[src/rtl/poli_sweep_ctrl.sv]
// -----------------------------------------------------------------------------
// poli_sweep_ctrl
//
// Upstream driver / characteriser for the POLI polymorphic-gate stage.
// Drives the gate's output_select, A, B, Vxx and Vyy pins, captures the
// gate output X through a two-flop synchroniser and assembles the measured
// truth tables. A run covers either one configuration (four {A,B} vectors)
// or all eight configurations. On completion the measured tables are
// compared with the host-supplied expected tables and pass/fail is reported.
//
// Parameters
//   SETTLE_CYCLES  cycles each drive pattern is held ahead of the sync stage
//                  (1..255); each pattern lasts P = SETTLE_CYCLES + 2 cycles
//
// Ports
//   clk         in   system clock, rising edge
//   n_rst       in   asynchronous active-low reset
//   start       in   request a run, accepted only while idle
//   abort       in   synchronous cancel of a run in progress
//   sweep_all   in   1: all 8 configs, 0: single config from cfg_*
//   cfg_sel     in   output_select for a single run
//   cfg_vxx     in   Vxx level for a single run
//   cfg_vyy     in   Vyy level for a single run
//   exp_tables  in   expected tables, slot idx={sel,vxx,vyy} at [idx*4 +: 4]
//   poli_sel    out  POLI output_select
//   poli_a      out  POLI A
//   poli_b      out  POLI B
//   poli_vxx    out  POLI Vxx
//   poli_vyy    out  POLI Vyy
//   poli_x      in   POLI X, asynchronous to clk
//   busy        out  run in progress
//   done        out  one-cycle pulse, result/pass valid
//   pass        out  all measured slots matched, held until next accepted start
//   result      out  measured tables, same layout as exp_tables
// -----------------------------------------------------------------------------
module poli_sweep_ctrl #(
   parameter int unsigned SETTLE_CYCLES = 8
) (
   input  logic        clk,
   input  logic        n_rst,
   input  logic        start,
   input  logic        abort,
   input  logic        sweep_all,
   input  logic        cfg_sel,
   input  logic        cfg_vxx,
   input  logic        cfg_vyy,
   input  logic [31:0] exp_tables,
   output logic        poli_sel,
   output logic        poli_a,
   output logic        poli_b,
   output logic        poli_vxx,
   output logic        poli_vyy,
   input  logic        poli_x,
   output logic        busy,
   output logic        done,
   output logic        pass,
   output logic [31:0] result
);

   localparam int unsigned Period = SETTLE_CYCLES + 2;
   // Eight bits cover every period except SETTLE_CYCLES=255, where the
   // terminal count (P-1 = 256) needs one more bit.
   localparam int unsigned CntW = (Period > 256) ? 9 : 8;
   localparam logic [CntW-1:0] CntLast = CntW'(Period - 1);

   typedef enum logic [1:0] {
      StIdle,
      StRun,
      StDone
   } state_e;

   state_e            state_q, state_d;
   logic [CntW-1:0]   cnt_q, cnt_d;
   logic [1:0]        vec_q, vec_d;
   logic [2:0]        idx_q, idx_d;
   logic              sweep_q, sweep_d;
   logic [31:0]       exp_q, exp_d;
   logic [31:0]       result_q, result_d;
   logic              pass_q, pass_d;
   logic              busy_q, busy_d;
   logic              done_q, done_d;
   logic [4:0]        pins_q, pins_d;   // {sel, vxx, vyy, a, b}
   logic [1:0]        sync_q, sync_d;
   logic              last_vec;

   // Two-flop synchroniser for the asynchronous gate output.
   always_comb begin
      sync_d = {sync_q[0], poli_x};
   end

   always_comb begin
      state_d  = state_q;
      cnt_d    = cnt_q;
      vec_d    = vec_q;
      idx_d    = idx_q;
      sweep_d  = sweep_q;
      exp_d    = exp_q;
      result_d = result_q;
      pass_d   = pass_q;
      busy_d   = busy_q;
      done_d   = 1'b0;
      last_vec = (vec_q == 2'd3) && (!sweep_q || (idx_q == 3'd7));

      case (state_q)
         StIdle: begin
            if (start && !abort) begin
               state_d  = StRun;
               sweep_d  = sweep_all;
               idx_d    = sweep_all ? 3'd0 : {cfg_sel, cfg_vxx, cfg_vyy};
               vec_d    = 2'd0;
               cnt_d    = '0;
               exp_d    = exp_tables;
               result_d = '0;
               pass_d   = 1'b0;
               busy_d   = 1'b1;
            end
         end

         StRun: begin
            if (abort) begin
               // Abort beats a coinciding final sample: no done pulse.
               state_d  = StIdle;
               busy_d   = 1'b0;
               result_d = '0;
               pass_d   = 1'b0;
               cnt_d    = '0;
               vec_d    = 2'd0;
               idx_d    = 3'd0;
            end else if (cnt_q == CntLast) begin
               // Sample edge: capture, then advance to the next pattern.
               result_d[{idx_q, vec_q}] = sync_q[1];
               cnt_d = '0;
               if (last_vec) begin
                  state_d = StDone;
                  busy_d  = 1'b0;
                  done_d  = 1'b1;
                  // Unmeasured slots are zero and take no part in pass.
                  if (sweep_q) begin
                     pass_d = (result_d == exp_q);
                  end else begin
                     pass_d = (result_d[{idx_q, 2'b00} +: 4] == exp_q[{idx_q, 2'b00} +: 4]);
                  end
                  vec_d = 2'd0;
                  idx_d = 3'd0;
               end else begin
                  vec_d = vec_q + 2'd1;
                  if (vec_q == 2'd3) begin
                     idx_d = idx_q + 3'd1;
                  end
               end
            end else begin
               cnt_d = cnt_q + CntW'(1);
            end
         end

         StDone: begin
            state_d = StIdle;
         end

         default: begin
            state_d = StIdle;
            busy_d  = 1'b0;
         end
      endcase

      // Pins are registered from the next state so they change on the
      // same edge as the sample and are quiet outside a run.
      pins_d = (state_d == StRun) ? {idx_d, vec_d} : 5'd0;
   end

   always_ff @(posedge clk or negedge n_rst) begin
      if (!n_rst) begin
         state_q  <= StIdle;
         cnt_q    <= '0;
         vec_q    <= 2'd0;
         idx_q    <= 3'd0;
         sweep_q  <= 1'b0;
         exp_q    <= '0;
         result_q <= '0;
         pass_q   <= 1'b0;
         busy_q   <= 1'b0;
         done_q   <= 1'b0;
         pins_q   <= 5'd0;
         sync_q   <= 2'd0;
      end else begin
         state_q  <= state_d;
         cnt_q    <= cnt_d;
         vec_q    <= vec_d;
         idx_q    <= idx_d;
         sweep_q  <= sweep_d;
         exp_q    <= exp_d;
         result_q <= result_d;
         pass_q   <= pass_d;
         busy_q   <= busy_d;
         done_q   <= done_d;
         pins_q   <= pins_d;
         sync_q   <= sync_d;
      end
   end

   assign poli_sel = pins_q[4];
   assign poli_vxx = pins_q[3];
   assign poli_vyy = pins_q[2];
   assign poli_a   = pins_q[1];
   assign poli_b   = pins_q[0];
   assign busy     = busy_q;
   assign done     = done_q;
   assign pass     = pass_q;
   assign result   = result_q;

endmodule
[config.mk]
export PLATFORM = ihp-sg13g2
export DESIGN_NAME = poli_sweep_ctrl
export DESIGN_NICKNAME = d
export VERILOG_FILES = /design/src/rtl/poli_sweep_ctrl.sv
export SDC_FILE = /design/constraint.sdc
export NUM_CORES = 1
export LEC_CHECK = 0
export ABC_AREA = 1
export ABC_CLOCK_PERIOD_IN_PS = 2500
export BUFFER_PORTS_ARGS = -buffer_cell sg13g2_buf_4
export CORE_MARGIN = 24
export CORE_UTILIZATION = 63
export CTS_CLUSTER_SIZE = 8
export DETAILED_ROUTE_END_ITERATION = 16
export GPL_ROUTABILITY_DRIVEN = 0
export PLACE_DENSITY = 0.95
export SLEW_MARGIN = 20
export SYNTH_ARGS = -nofsm -noshare
export SYNTH_HDL_FRONTEND = slang
export SYNTH_SLANG_ARGS = --single-unit
[constraint.sdc]
create_clock -name clk -period 2.5 [get_ports clk]
set_clock_uncertainty 0.05 [all_clocks]
set_input_delay 0.25 -clock clk [delete_from_list [all_inputs] [get_ports clk]]
set_output_delay 0.25 -clock clk [all_outputs]
set_load 0.01 [all_outputs]
[ihp-sg13g2_excerpts/config.mk]
# From ihp-sg13g2/config.mk (excerpt)
# The design's config.mk overrides what is set with ?=.
export DONT_USE_CELLS += \
sg13g2_lgcp_1 \
sg13g2_sighold \
sg13g2_slgcp_1 \
sg13g2_dfrbp_2
export IO_PLACER_V ?= Metal2
export IO_PLACER_H ?= Metal3
export CORE_MARGIN ?= 17.5
export PLACE_DENSITY ?= 0.65
export MIN_ROUTING_LAYER    ?= Metal2
export MAX_ROUTING_LAYER    ?= Metal5
[ihp-sg13g2_excerpts/tech.lef]
# From ihp-sg13g2/lef/sg13g2_tech.lef (excerpt)
LAYER Metal1
  TYPE ROUTING ;
  DIRECTION HORIZONTAL ;
  PITCH 0.42 ;
  WIDTH 0.16 ;
END Metal1
LAYER Metal2
  TYPE ROUTING ;
  DIRECTION VERTICAL ;
  PITCH 0.48 ;
  WIDTH 0.20 ;
END Metal2
LAYER Metal3
  TYPE ROUTING ;
  DIRECTION HORIZONTAL ;
  PITCH 0.42 ;
  WIDTH 0.20 ;
END Metal3
LAYER Metal4
  TYPE ROUTING ;
  DIRECTION VERTICAL ;
  PITCH 0.48 ;
  WIDTH 0.20 ;
END Metal4
LAYER Metal5
  TYPE ROUTING ;
  DIRECTION HORIZONTAL ;
  PITCH 0.42 ;
  WIDTH 0.20 ;
END Metal5
# From ihp-sg13g2/lef/sg13g2_stdcell.lef (excerpt)
SITE CoreSite
  CLASS CORE ;
  SIZE 0.48 BY 3.78 ;
END CoreSite
[ihp-sg13g2_excerpts/setRC.tcl]
# From ihp-sg13g2/setRC.tcl (excerpt)
# kohm/um and pF/um, for estimates until the routed wires are extracted.
set_layer_rc -layer Metal2 -resistance 2.53519E-03 -capacitance 1.69121E-04
set_layer_rc -layer Metal3 -resistance 1.54329E-03 -capacitance 1.82832E-04
set_layer_rc -layer Metal4 -resistance 6.31424E-04 -capacitance 1.66454E-04
set_layer_rc -layer Metal5 -resistance 6.84051E-04 -capacitance 8.57431E-05
set_wire_rc -signal -resistance 2.07259E-03 -capacitance 1.73072E-04
set_wire_rc -clock -resistance 2.48603E-03 -capacitance 1.44812E-04
[ihp-sg13g2_excerpts/cells.lib]
/* An excerpt, not the whole library; the values are those that the flow read. It holds, for a
   selection of cell families, the type with the most instances after synthesis of the first run. It
   also covers part of the worst setup path after synthesis of the first run. Some of that path's
   arcs have their delay table, in full. The other tables are samples, cut to their first index
   points. Everything else is left out. */
/* ihp-sg13g2/lib/sg13g2_stdcell_typ_1p20V_25C.lib */
library (sg13g2_stdcell_typ_1p20V_25C) {
  delay_model : table_lookup;
  capacitive_load_unit (1,pf);
  leakage_power_unit : "1pW";
  time_unit : "1ns";
  voltage_unit : "1V";
  nom_temperature : 25;
  nom_voltage : 1.2;
  operating_conditions (sg13g2_stdcell_typ_1p20V_25C) {
    process : 1;
    temperature : 25;
    voltage : 1.2;
  }
  lu_table_template (TIMING_DELAY_7x7ds1) {
    variable_1 : input_net_transition;
    variable_2 : total_output_net_capacitance;
  }
  power_lut_template (passive_POWER_7x1ds1) {
    variable_1 : input_transition_time;
  }
  cell (sg13g2_dfrbpq_1) {
    area : 48.9888;
    cell_leakage_power : 510.516;
    pin (Q) {
      direction : "output";
      function : "IQ";
    }
    pin (CLK) {
      direction : "input";
      capacitance : 0.00276968;
      internal_power () {
        rise_power (passive_POWER_7x1ds1) {
          index_1 ("0.0186, 0.0966");
          values ( \
            "0.0110468, 0.0106605" \
          );
        }
      }
    }
    pin (D) {
      direction : "input";
      capacitance : 0.00141962;
    }
    pin (RESET_B) {
      direction : "input";
      capacitance : 0.00508666;
    }
    ff (IQ,IQN) {
      clear : "RESET_B'";
      clocked_on : "CLK";
      next_state : "D";
    }
  }
  cell (sg13g2_inv_8) {
    area : 18.144;
    pin (Y) {
      direction : "output";
      function : "!(A)";
      timing () {
        related_pin : "A";
        timing_sense : negative_unate;
        timing_type : combinational;
        cell_fall (TIMING_DELAY_7x7ds1) {
          index_1 ("0.0186, 0.0966, 0.174, 0.3294, 0.6408, 1.263, 2.5074");
          index_2 ("0.001, 0.1872, 0.312, 0.5184, 0.864, 1.44, 2.4");
          values ( \
            "0.0159371, 0.0723144, 0.107146, 0.164706, 0.26106, 0.421597, 0.689141", \
            "0.0310848, 0.117886, 0.155919, 0.214725, 0.311194, 0.471667, 0.73927", \
            "0.0387197, 0.151832, 0.196554, 0.260868, 0.359994, 0.520693, 0.788143", \
            "0.0482215, 0.202612, 0.260273, 0.338249, 0.449549, 0.617043, 0.885419", \
            "0.0610033, 0.277622, 0.355669, 0.458757, 0.597622, 0.791836, 1.07819", \
            "0.0778976, 0.381385, 0.493128, 0.634615, 0.822966, 1.07065, 1.41234", \
            "0.0993741, 0.516814, 0.678424, 0.88408, 1.14375, 1.48657, 1.93235" \
          );
        }
      }
    }
    pin (A) {
      direction : "input";
      capacitance : 0.0224507;
    }
  }
  cell (sg13g2_nand2_1) {
    area : 7.2576;
    cell_leakage_power : 81.2456;
    pin (Y) {
      direction : "output";
      function : "!(A*B)";
      timing () {
        related_pin : "B";
        timing_sense : negative_unate;
        timing_type : combinational;
        cell_rise (TIMING_DELAY_7x7ds1) {
          index_1 ("0.0186, 0.0966, 0.174, 0.3294, 0.6408, 1.263, 2.5074");
          index_2 ("0.001, 0.0234, 0.039, 0.0648, 0.108, 0.18, 0.3");
          values ( \
            "0.0264791, 0.090237, 0.133536, 0.204924, 0.324401, 0.523744, 0.855106", \
            "0.0522366, 0.133473, 0.178013, 0.249646, 0.36911, 0.568743, 0.899858", \
            "0.0659379, 0.1681, 0.217453, 0.29175, 0.411651, 0.610547, 0.942475", \
            "0.0840519, 0.222351, 0.284003, 0.369849, 0.497313, 0.699015, 1.03054", \
            "0.106256, 0.301444, 0.384298, 0.495999, 0.649235, 0.869541, 1.20945", \
            "0.131124, 0.403961, 0.522651, 0.673976, 0.877915, 1.15026, 1.53505", \
            "0.154918, 0.530652, 0.699457, 0.919187, 1.20134, 1.57142, 2.06205" \
          );
        }
      }
    }
    pin (A) {
      direction : "input";
      capacitance : 0.00288593;
    }
    pin (B) {
      direction : "input";
      capacitance : 0.00297812;
    }
  }
  cell (sg13g2_nor3_1) {
    area : 9.072;
    pin (Y) {
      direction : "output";
      function : "!(A+B+C)";
      timing () {
        related_pin : "C";
        timing_sense : negative_unate;
        timing_type : combinational;
        cell_rise (TIMING_DELAY_7x7ds1) {
          index_1 ("0.0186, 0.0966, 0.174, 0.3294, 0.6408, 1.263, 2.5074");
          index_2 ("0.001, 0.0234, 0.039, 0.0648, 0.108, 0.18, 0.3");
          values ( \
            "0.05497, 0.255903, 0.392517, 0.618077, 0.995398, 1.62475, 2.67217", \
            "0.079928, 0.28532, 0.42247, 0.648649, 1.02742, 1.6559, 2.70405", \
            "0.0963977, 0.315647, 0.452484, 0.678887, 1.0568, 1.68655, 2.73439", \
            "0.11943, 0.375461, 0.516709, 0.74326, 1.12112, 1.75048, 2.79877", \
            "0.152682, 0.473243, 0.633798, 0.873176, 1.25466, 1.88333, 2.93113", \
            "0.200094, 0.611651, 0.809913, 1.09075, 1.50509, 2.14683, 3.19143", \
            "0.268871, 0.802406, 1.05985, 1.41127, 1.91209, 2.6306, 3.7215" \
          );
        }
      }
    }
    pin (A) {
      direction : "input";
      capacitance : 0.00301098;
    }
    pin (B) {
      direction : "input";
      capacitance : 0.00302226;
    }
    pin (C) {
      direction : "input";
      capacitance : 0.00289876;
    }
  }
  cell (sg13g2_o21ai_1) {
    area : 9.072;
    cell_leakage_power : 126.64;
    pin (Y) {
      direction : "output";
      function : "!((A1+A2)*B1)";
    }
    pin (A1) {
      direction : "input";
      capacitance : 0.00337155;
    }
    pin (A2) {
      direction : "input";
      capacitance : 0.0033406;
    }
    pin (B1) {
      direction : "input";
      capacitance : 0.00320963;
    }
  }
}
After elaboration in Yosys (flattened, before gate mapping) --
Cells that the tools add are included.
Word-level totals: register bits 90, bits of input ports 41, output and inout port bits 40, logic and storage cells 88
Cells by class: add/subtract/negate cells 3, order comparisons 2, equal/unequal tests 11, shifts and indexed selects 2, muxes and demuxes 44, bitwise gates (word level) 1, reductions and logical operators 13
Operator list (count):
- two-way mux 32 bit | 3
- case mux 32 bit (2 select lines) | 1
- indexed part select 32 x 6 -> 4 bit | 2
- bitwise mux 32 bit | 1
- == test 32 bit | 1
- two-way mux 8 bit | 3
- two-way mux 3 bit | 6
- two-way mux 2 bit | 8
- case mux 8 bit (2 select lines) | 1
- two-way mux 1 bit | 14
- adder 8 x 1 -> 8 bit (second input constant) | 1
- == test 8 x 4 -> 1 bit (second input constant) | 1
- case mux 2 bit (2 select lines) | 2
- AND reduction 4 bit | 2
- < comparator 5 x 6 -> 1 bit (second input constant) | 1
- != test 3 bit (second input constant) | 2
- case mux 3 bit (2 select lines) | 1
- demux 1 bit (select 5 bit) | 1
- >= comparator 5 x 1 -> 1 bit (second input constant) | 1
- two-way mux 5 bit | 1
- == test 2 x 1 -> 1 bit (second input constant) | 2
- == test 2 bit (second input constant) | 2
- == test 4 bit | 1
- AND reduction 2 bit | 2
- 13 further kinds | 16

Depth between registers and ports, before layout --
Gate-level depths: netlist of the first run.
depth in word-level cells 12, depth in mapped cells 19, gate-level depth less buffers 18

Worst setup path before layout of the first run --
No wires, ideal clock.
kind flip-flop to flip-flop, start point register idx_q[0], end point register pass_q (netlist: pass), library setup time 117 ps, arrival time 1269 ps, required time 2333 ps, setup slack 1065 ps, stages on the path, launching flop included 16, buffers on the path 2, clock period less this slack 1435 ps, cells stage by stage dfrbpq_1 > buf_16 > inv_8 > nor3_2 > buf_8 > nand3_1 > and2_1 > xnor2_1 > nand2_1 > nor3_1 > nand2_1 > nor2b_1 > nand2_1 > nand2_1 > nand2_2 > nand2_2
Between the ends: word-level cells in the longest chain between the ends 12, elaborated cells on any way between the ends 20, those cells by class order compare (2); eq/ne (4); shift (2); mux (8); reduce/logical (4)
RTL lines:
- start, declared | line 75 | logic [2:0] idx_q, idx_d;
- start signal, assigned | line 189 | idx_q <= idx_d;
- < comparator 5 x 6 -> 1 bit (implied by the code) / >= comparator 5 x 1 -> 1 bit (equally long branches) | line 131 | result_d[{idx_q, vec_q}] = sync_q[1];
- logical AND 1 bit (implied by the code) | line 131
- two-way mux 1 bit (implied by the code) | line 131
- demux 1 bit (select 5 bit) | line 131
- bitwise mux 32 bit | line 131
- indexed part select 32 x 6 -> 4 bit | line 141 | pass_d = (result_d[{idx_q, 2'b00} +: 4] == exp_q[{idx_q, 2'b00} +: 4]);
- == test 4 bit | line 141
- two-way mux 1 bit | line 138 | if (sweep_q) begin
- two-way mux 1 bit | line 133 | if (last_vec) begin
- two-way mux 1 bit | line 129 | end else if (cnt_q == CntLast) begin
- two-way mux 1 bit | line 120 | if (abort) begin
- case mux 1 bit (2 select lines) | line 104 | case (state_q)
- end signal, assigned | line 193 | pass_q <= pass_d;
- end, declared | line 79 | logic pass_q, pass_d;
Parallel ways exist; a longest one is shown, timed or not. The select of a mux whose other input is x is not followed. A chain may end at the register's enable or synchronous reset.

Final worst setup path of the first run --
start point register idx_q[1], end point register pass_q (netlist: pass)
Same word-level chain as after synthesis.

Cells and area after synthesis of the first run, for the excerpt's cell types --
Instances and area:
- nand2_1 | count 196, total area 1422.5 sq um
- dfrbpq_1 | count 89, total area 4360.0 sq um
- o21ai_1 | count 60, total area 544.3 sq um
- nor3_1 | count 13, total area 117.9 sq um
- inv_8 | count 2, total area 36.3 sq um
- other types (27) | count 338, total area 3416.0 sq um
- all cells | count 698, total area 9897.0 sq um

Worst setup path after synthesis of the first run, arc by arc --
No wires, ideal clock.
Launch: kind flip-flop to flip-flop, launch clock arrival 0.0000 ns
Arcs:
- dfrbpq_1 | pins CLK->Q, edge in and out rise->rise, input transition 0.0000 ns, fanout 1, load capacitance 0.0173 pF, arc delay 0.1948 ns, output arrival 0.1948 ns
- buf_16 | pins A->X, edge in and out rise->rise, input transition 0.0798 ns, fanout 7, load capacitance 0.0524 pF, arc delay 0.0958 ns, output arrival 0.2907 ns
- inv_8 | pins A->Y, edge in and out rise->fall, input transition 0.0296 ns, fanout 7, load capacitance 0.0293 pF, arc delay 0.0273 ns, output arrival 0.3180 ns
- nor3_2 | pins C->Y, edge in and out fall->rise, input transition 0.0193 ns, fanout 7, load capacitance 0.0262 pF, arc delay 0.1608 ns, output arrival 0.4788 ns
- buf_8 | pins A->X, edge in and out rise->rise, input transition 0.1974 ns, fanout 10, load capacitance 0.0302 pF, arc delay 0.1357 ns, output arrival 0.6144 ns
- nand3_1 | pins A->Y, edge in and out rise->fall, input transition 0.0366 ns, fanout 2, load capacitance 0.0054 pF, arc delay 0.0770 ns, output arrival 0.6914 ns
- and2_1 | pins B->X, edge in and out fall->fall, input transition 0.0742 ns, fanout 2, load capacitance 0.0079 pF, arc delay 0.1046 ns, output arrival 0.7961 ns
- xnor2_1 | pins B->Y, edge in and out fall->rise, input transition 0.0365 ns, fanout 1, load capacitance 0.0029 pF, arc delay 0.0652 ns, output arrival 0.8613 ns
- nand2_1 | pins A->Y, edge in and out rise->fall, input transition 0.0590 ns, fanout 1, load capacitance 0.0028 pF, arc delay 0.0504 ns, output arrival 0.9117 ns
- nor3_1 | pins C->Y, edge in and out fall->rise, input transition 0.0364 ns, fanout 1, load capacitance 0.0029 pF, arc delay 0.0780 ns, output arrival 0.9898 ns
- nand2_1 | pins A->Y, edge in and out rise->fall, input transition 0.0791 ns, fanout 1, load capacitance 0.0028 pF, arc delay 0.0568 ns, output arrival 1.0466 ns
- nor2b_1 | pins A->Y, edge in and out fall->rise, input transition 0.0403 ns, fanout 1, load capacitance 0.0031 pF, arc delay 0.0544 ns, output arrival 1.1010 ns
- nand2_1 | pins B->Y, edge in and out rise->fall, input transition 0.0487 ns, fanout 1, load capacitance 0.0029 pF, arc delay 0.0527 ns, output arrival 1.1537 ns
- nand2_1 | pins B->Y, edge in and out fall->rise, input transition 0.0343 ns, fanout 1, load capacitance 0.0057 pF, arc delay 0.0458 ns, output arrival 1.1995 ns
- nand2_2 | pins A->Y, edge in and out rise->fall, input transition 0.0399 ns, fanout 1, load capacitance 0.0055 pF, arc delay 0.0439 ns, output arrival 1.2434 ns
- nand2_2 | pins A->Y, edge in and out fall->rise, input transition 0.0360 ns, fanout 1, load capacitance 0.0014 pF, arc delay 0.0252 ns, output arrival 1.2686 ns
End of the path: arrival time 1.2686 ns, required time 2.3331 ns, setup slack 1.0645 ns

==> results of run 1 <==
[logic make-up (layout without fill, tap and decap cells)]
logic type,count (synthesis),after routing,synth area share
buf+inv,95,219,0.0940
compound gates,98,98,0.0934
flops,89,89,0.441
xor+xnor,14,14,0.0205
simple gates,383,383,0.317
mux,19,19,0.0348
[through the flow]
| stage | setup slack [ns] | instances | power (uW) | area [sq um] |
|---|---|---|---|---|
| finish | 0.438 | 822 | 3450 | 11300 |
| detailed placement | 0.492 | 797 | 2600 | 10900 |
| global placement | 0.620 | 797 | 2570 | 10900 |
| floorplan | 1.06 | 698 | 2450 | 9900 |
| CTS | 0.482 | 822 | 3440 | 11300 |
| global route | 0.292 | 822 | 3560 | 11300 |
[power by group]
| group | internal [uW] | switching (uW) |
|---|---|---|
| Combinational | 183 | 236 |
| Sequential | 2080 | 89.8 |
| Clock | 491 | 362 |
| Total | 2760 | 688 |
[metal layers]
layer | global-route usage | part of all wire
Metal4 | 0.0145 | 0.11
Metal3 | 0.148 | 0.41
Metal5 | 0 | 0.00099
Metal2 | 0.262 | 0.48
[state kept, by name (all words and copies together) (netlist names)]
signal / flops
busy: 1
cnt_q: 8
done: 1
exp_q: 32
idx_q: 3
pass: 1
pins_q: 5
result: 32
state_q: 1
sweep_q: 1
sync_q: 2
vec_q: 2
[layout make-up]
class | count | area [sq um]
clock buffers | 17 | 392
fillers | 658 | 3810
clock inverters | 7 | 38.1
inverters | 62 | 386
multi-input cells | 514 | 4610
repair buffers | 133 | 1560
flip-flops and latches | 89 | 4360
[final timing paths]
check	start	endpoint	slack, ns	depth (start not counted)
setup / recovery	idx_q[1]	pass	0.44	17
hold / removal	exp_tables[21]	exp_q[21]	0.04	3
setup reg to reg	idx_q[1]	pass	0.44	17
hold reg to reg	sync_q[0]	sync_q[1]	0.15	0
max in group asynchronous	n_rst	result[15]	1.54	4
min in group asynchronous	n_rst	exp_q[6]	0.05	1
[tightest hold or removal path, stage by stage]
cell and delay [ns]:
buf_4 0.06, nor2_1 0.05, a21oi_1 0.03
[cell usage in the layout (no fill, tap or decap), drive strengths merged]
master,synthesis,final
xnor2,12,12
a22oi,14,14
o21ai,60,60
nor2,59,59
mux2,19,19
nor2b,4,4
nand2,209,209
buf,33,149
inv,62,69
nand3b,1,1
a21oi,21,21
nand4,3,3
nand3,60,60
a21o,3,3
nor3,18,18
nand2b,19,19
and2,8,8
dlygate4sd3,0,1
nor4,2,2
dfrbpq,89,89
xor2,2,2
[repair_timing]
item / CTS / global route
endpoints found under the hold margin: 1 / 0
hold buffers: 1 / 0
gates resized for setup: 0 / 0
endpoints found under the setup margin: 0 / 0
==> flow_summary.toml, run 1 <==
[synth]
postSynthCellCount = 698
syn_area_per_cell_sq_um = 14.2
synth.most_common_cell = "nand2_1"
synth_fp_nets = 739
yosysUniqueCellTypes = 32
synth_commonest_cells = "196 x nand2_1, 89 x dfrbpq_1, 60 x nand3_1, 60 x o21ai_1, 53 x inv_1"
synth_top_area_cell = "dfrbpq_1"
yosysSeqAreaShare = 0.441
yosys_warnings = 1
yosys.area.top_type_share = 0.441
netlist_area_sq_um = 9900
synth_seq_cells = 89
ys.flop_type = "dfrbpq_1"
ys_top_cells_by_area = "dfrbpq_1 44%, nand2_1 14%, nand3_1 5.5%"

[global_route]
antenna_found_initial = 0
grt_pass1_vias = 5278
grt_max_degree = 17
grt_pass1_wl_microns = 36100
grt.total_usage = 0.103
globalRouteOverflowTotal = 0

[sta]
drv_fanout = 1
tightest_slew_ns = 0.445
drv_slew = 0
rsz0062_at_grt = "no"
whs_ns = 0.0353
hold_viol = 0
max_freq_mhz = 485
fin_tns_setup_ns = 0
timing.final.crit_share = 0.825
setup_viol = 0
min_period_ns = 2.06
relSlewSlack = 0.822

[critical_path]
cp_max_fo = 8
crit_type = "reg -> reg"
crit_path_end_kind = "flip-flop"
critical_path.cell_chain = "inv_8 > nor3_2 > buf_1 > nand2_1 > nand2b_1 > nand2_1 > nand2_1 > nand2_1 > nor2_1 > nand2_1 > nor2_1 > nand2_1 > nor2_1 > nand2_1 > nand2_1 > nand2_2 > nand2_2"
startpoint_type = "flip-flop"
cpPeakStageDelay_ns = 0.37
critPathMostFrequentCell = "nand2_1"
arrival_ns = 2.23
worstPathRequired_ns = 2.67
crit_slowest_cell = "dfrbpq_1"
crit_family = "simple AND/OR/NAND/NOR gates"
cp_num_buf_inv = 2

[clock_tree]
h-tree-depth = 4
cts_tree = "done"
cts_buffers = 17
clock_sinks = 89
cts_buffer_depth = 2
cts.clk_slew.worst_paths_ns = 0.04
cts-root-buf = "buf_4"
cts_setup_buffers = 0
insertion_delay_ns = 0.34

[run]
maxCapViolCount = 0

[routing]
wl_metal4_microns = 2600
drc = 0
wl_metal3_microns = 9440
wl_metal2_microns = 11100
drtAntennaViolNets = 0
vias_per_cell = 6.62
routedWlPerCell_microns = 28.2
wirelength_microns = 23100
drt_iter0_markers = 505
first_pass_iters = 5
vias = 5440

[die]
num_tap_cells = 0
num_rows = 32
initial_core_util = 0.653
die_y_microns = 173
io_pins = 81
die_area_sq_um = 30000
coreArea_sq_um = 15200
die_width_microns = 173

[power_and_ir_drop]
power.density_nw_per_um2 = 304
leakagePower_uw = 0.318
vdd_drop_max_mv = 7.42

[layout]
final_util = 0.748
diodes = 0
area_delta_synth_final_pct = 14.6
drive_gt1_frac = 0.165
final_nets = 858

[min_path]
hp-class = "in -> reg"

[place]
port-buffer-count = 80
dpl.hpwl_microns = 18400

[outcome]
violations = "fanout limit"
status = "complete, but fails checks"
No activity file was read; power rests on OpenSTA's default activity.
==> run 2: changes to the inputs <==
--- a/config.mk
+++ b/config.mk
@@ -5,15 +5,15 @@
 export SDC_FILE = /design/constraint.sdc
 export NUM_CORES = 1
 export LEC_CHECK = 0
-export ABC_AREA = 1
-export ABC_CLOCK_PERIOD_IN_PS = 2500
+export ABC_AREA = 0
+export ABC_CLOCK_PERIOD_IN_PS = 1950
 export BUFFER_PORTS_ARGS = -buffer_cell sg13g2_buf_4
 export CORE_MARGIN = 24
-export CORE_UTILIZATION = 63
+export CORE_UTILIZATION = 58
 export CTS_CLUSTER_SIZE = 8
 export DETAILED_ROUTE_END_ITERATION = 16
 export GPL_ROUTABILITY_DRIVEN = 0
-export PLACE_DENSITY = 0.95
+export PLACE_DENSITY = 0.89
 export SLEW_MARGIN = 20
 export SYNTH_ARGS = -nofsm -noshare
 export SYNTH_HDL_FRONTEND = slang
==> constraint.sdc (replaced) <==
create_clock -name clk -period 1.95 [get_ports clk]
set_clock_uncertainty 0.05 [all_clocks]
set_input_delay 0.195 -clock clk [delete_from_list [all_inputs] [get_ports clk]]
set_output_delay 0.195 -clock clk [all_outputs]
set_load 0.01 [all_outputs]
==> flow_summary.toml, run 2 <==
[synth]
postSynthCellCount = 587
netlist_area_sq_um = 9840
synth_fp_nets = 628
yosys_warnings = 1
yosysSeqAreaShare = 0.443
yosysUniqueCellTypes = 34
synth_top_area_cell = "dfrbpq_1"
yosys.area.top_type_share = 0.443
synth_commonest_cells = "89 x dfrbpq_1, 72 x mux2_1, 54 x o21ai_1"
synth.most_common_cell = "dfrbpq_1"
syn_area_per_cell_sq_um = 16.8
ys_top_cells_by_area = "dfrbpq_1 44%, mux2_1 13%, o21ai_1 5.0%"
ys.flop_type = "dfrbpq_1"
synth_seq_cells = 89

[sta]
drv_slew = 0
whs_ns = 0.0689
setup_viol = 0
fin_tns_setup_ns = 0
min_period_ns = 1.93
timing.final.crit_share = 0.992
tightest_slew_ns = 0.337
drv_fanout = 1
hold_viol = 0
max_freq_mhz = 517
relSlewSlack = 0.866

[layout]
diodes = 0
drive_gt1_frac = 0.179
fillers = 573
final_nets = 803
final_common_cell = "dfrbpq_1"
area_delta_synth_final_pct = 24.9
mostFrequentLayoutCells = "87 x dfrbpq_1, 82 x buf_4, 75 x buf_1, 72 x mux2_1, 54 x o21ai_1"
final_util = 0.757
stdcell_count = 767

[global_route]
grt_pass1_wl_microns = 38300
grt.total_usage = 0.108
grt_pass1_vias = 5246
grt_max_degree = 17
antenna_found_initial = 0
globalRouteOverflowTotal = 0

[power_and_ir_drop]
clkPwrFrac = 0.238
internal_power_uw = 3700
power.density_nw_per_um2 = 385
p_seq_frac = 0.605
power.switching_uw = 1030
switching_share = 0.217
finalPower_uw = 4730
leakagePower_uw = 0.365
combPwrFrac = 0.157
vdd_drop_max_mv = 4.19

[outcome]
status = "complete, but fails checks"
violations = "fanout limit"

[critical_path]
arrival_ns = 2.12
crit_type = "reg -> reg"
r2r_setup_slack_ns = 0.02
ff2ff_path_depth = 10
r2r-start = "vec_q[0]"
r2r_end = "pass"
startpoint_type = "flip-flop"
cp_max_fo = 8
worstPathRequired_ns = 2.13
crit_path_end_kind = "flip-flop"

[die]
die_area_sq_um = 31800
num_rows = 33
io_pins = 81
coreArea_sq_um = 16200
die_y_microns = 178
die_width_microns = 178
initial_core_util = 0.606
num_tap_cells = 0

[routing]
routedWlPerCell_microns = 35.5
vias_per_cell = 7.54
wl_metal3_microns = 10500
drt_iter0_markers = 722
wirelength_microns = 27200
drtAntennaViolNets = 0
drc = 0
vias = 5782
wl_metal2_microns = 12300
wl_metal4_microns = 4220
first_pass_iters = 5

[clock_tree]
cts_buffer_depth = 2
cts.clk_slew.worst_paths_ns = 0.04
cts-root-buf = "buf_4"
h-tree-depth = 4
insertion_delay_ns = 0.35
cts_buffers = 17
clock_sinks = 89
cts_tree = "done"

[min_path]
holdCritStartpoint = "cfg_sel"
whs_endpoint = "idx_q[2]"
min_path_cells = 3
hp-class = "in -> reg"

[run]
maxCapViolCount = 0

[place]
dp.cells = 701
port-buffer-count = 80
dpl.hpwl_microns = 18400
## run 2: power groups by stage
stage               clock network [uW]  logic [uW]  registers, uW
floorplan                            0         482           2790
global placement                     0         601           2870
detailed placement                   0         626           2880
CTS                               1100         674           2860
global route                      1200         784           2880
finish                            1130         742           2860
## run 2: worst max-delay path by stage
stage / to / start / slack [ns]
2_1_floorplan: pass / idx_q[0] / 0.39
3_3_place_gp: pass / idx_q[1] / 0.14
3_5_place_dp: pass / idx_q[1] / 0.04
4_1_cts: pass / idx_q[1] / 0.03
5_1_grt: pass / idx_q[1] / -0.04
6_report: pass / vec_q[0] / 0.02
## run 2: repair_timing
action                                  in CTS  in global routing
hold buffers                                29                  6
hold endpoints to repair                    29                  6
setup buffers                                0                  7
endpoints found under the setup margin       0                  1
gates resized for setup                      0                 23
## run 2: logic make-up after synthesis
kind of cell           synth area share
buffers and inverters            0.0664
XOR/XNOR                         0.0517
flip-flops                        0.443
multiplexers                      0.144
AND/OR/NAND/NOR                   0.164
AO/OA/AOI/OAI                     0.130
## run 2: area by class of cell
class | count | area, sq um | area share
clock inverters | 7 | 38.1 | 0.00310
flip-flops and latches | 89 | 4360 | 0.355
repair buffers | 201 | 2400 | 0.195
clock buffers | 17 | 392 | 0.0319
multi-input cells | 418 | 4900 | 0.399
inverters | 35 | 192 | 0.0157
## run 2: critical path, stage by stage, from the launching register on
cell and delay [ns]:
dfrbpq_1 0.27, buf_2 0.17, buf_1 0.12, nand4_1 0.13
buf_2 0.12, mux2_1 0.16, xor2_1 0.13, nor4_1 0.27
nand3_1 0.17, nor4_2 0.14, nand2b_1 0.10
## run 2: metal layers
layer | vias to the layer above | global-route usage | part of all wire
Metal2 | 2657 | 0.281 | 0.45
Metal3 | 580 | 0.149 | 0.38
Metal4 | 50 | 0.0198 | 0.16
Metal5 | - | 0 | 0.0072
Metal1 | 2495 | - | -
## run 2: metrics by stage
stage                     area [sq um]  worst slack, ns
after floorplan                   9840            0.391
after global routing             12300          -0.0445
after global placement           11100            0.137
final                            12300           0.0153
after detailed placement         11100           0.0397
after CTS                        12000           0.0347
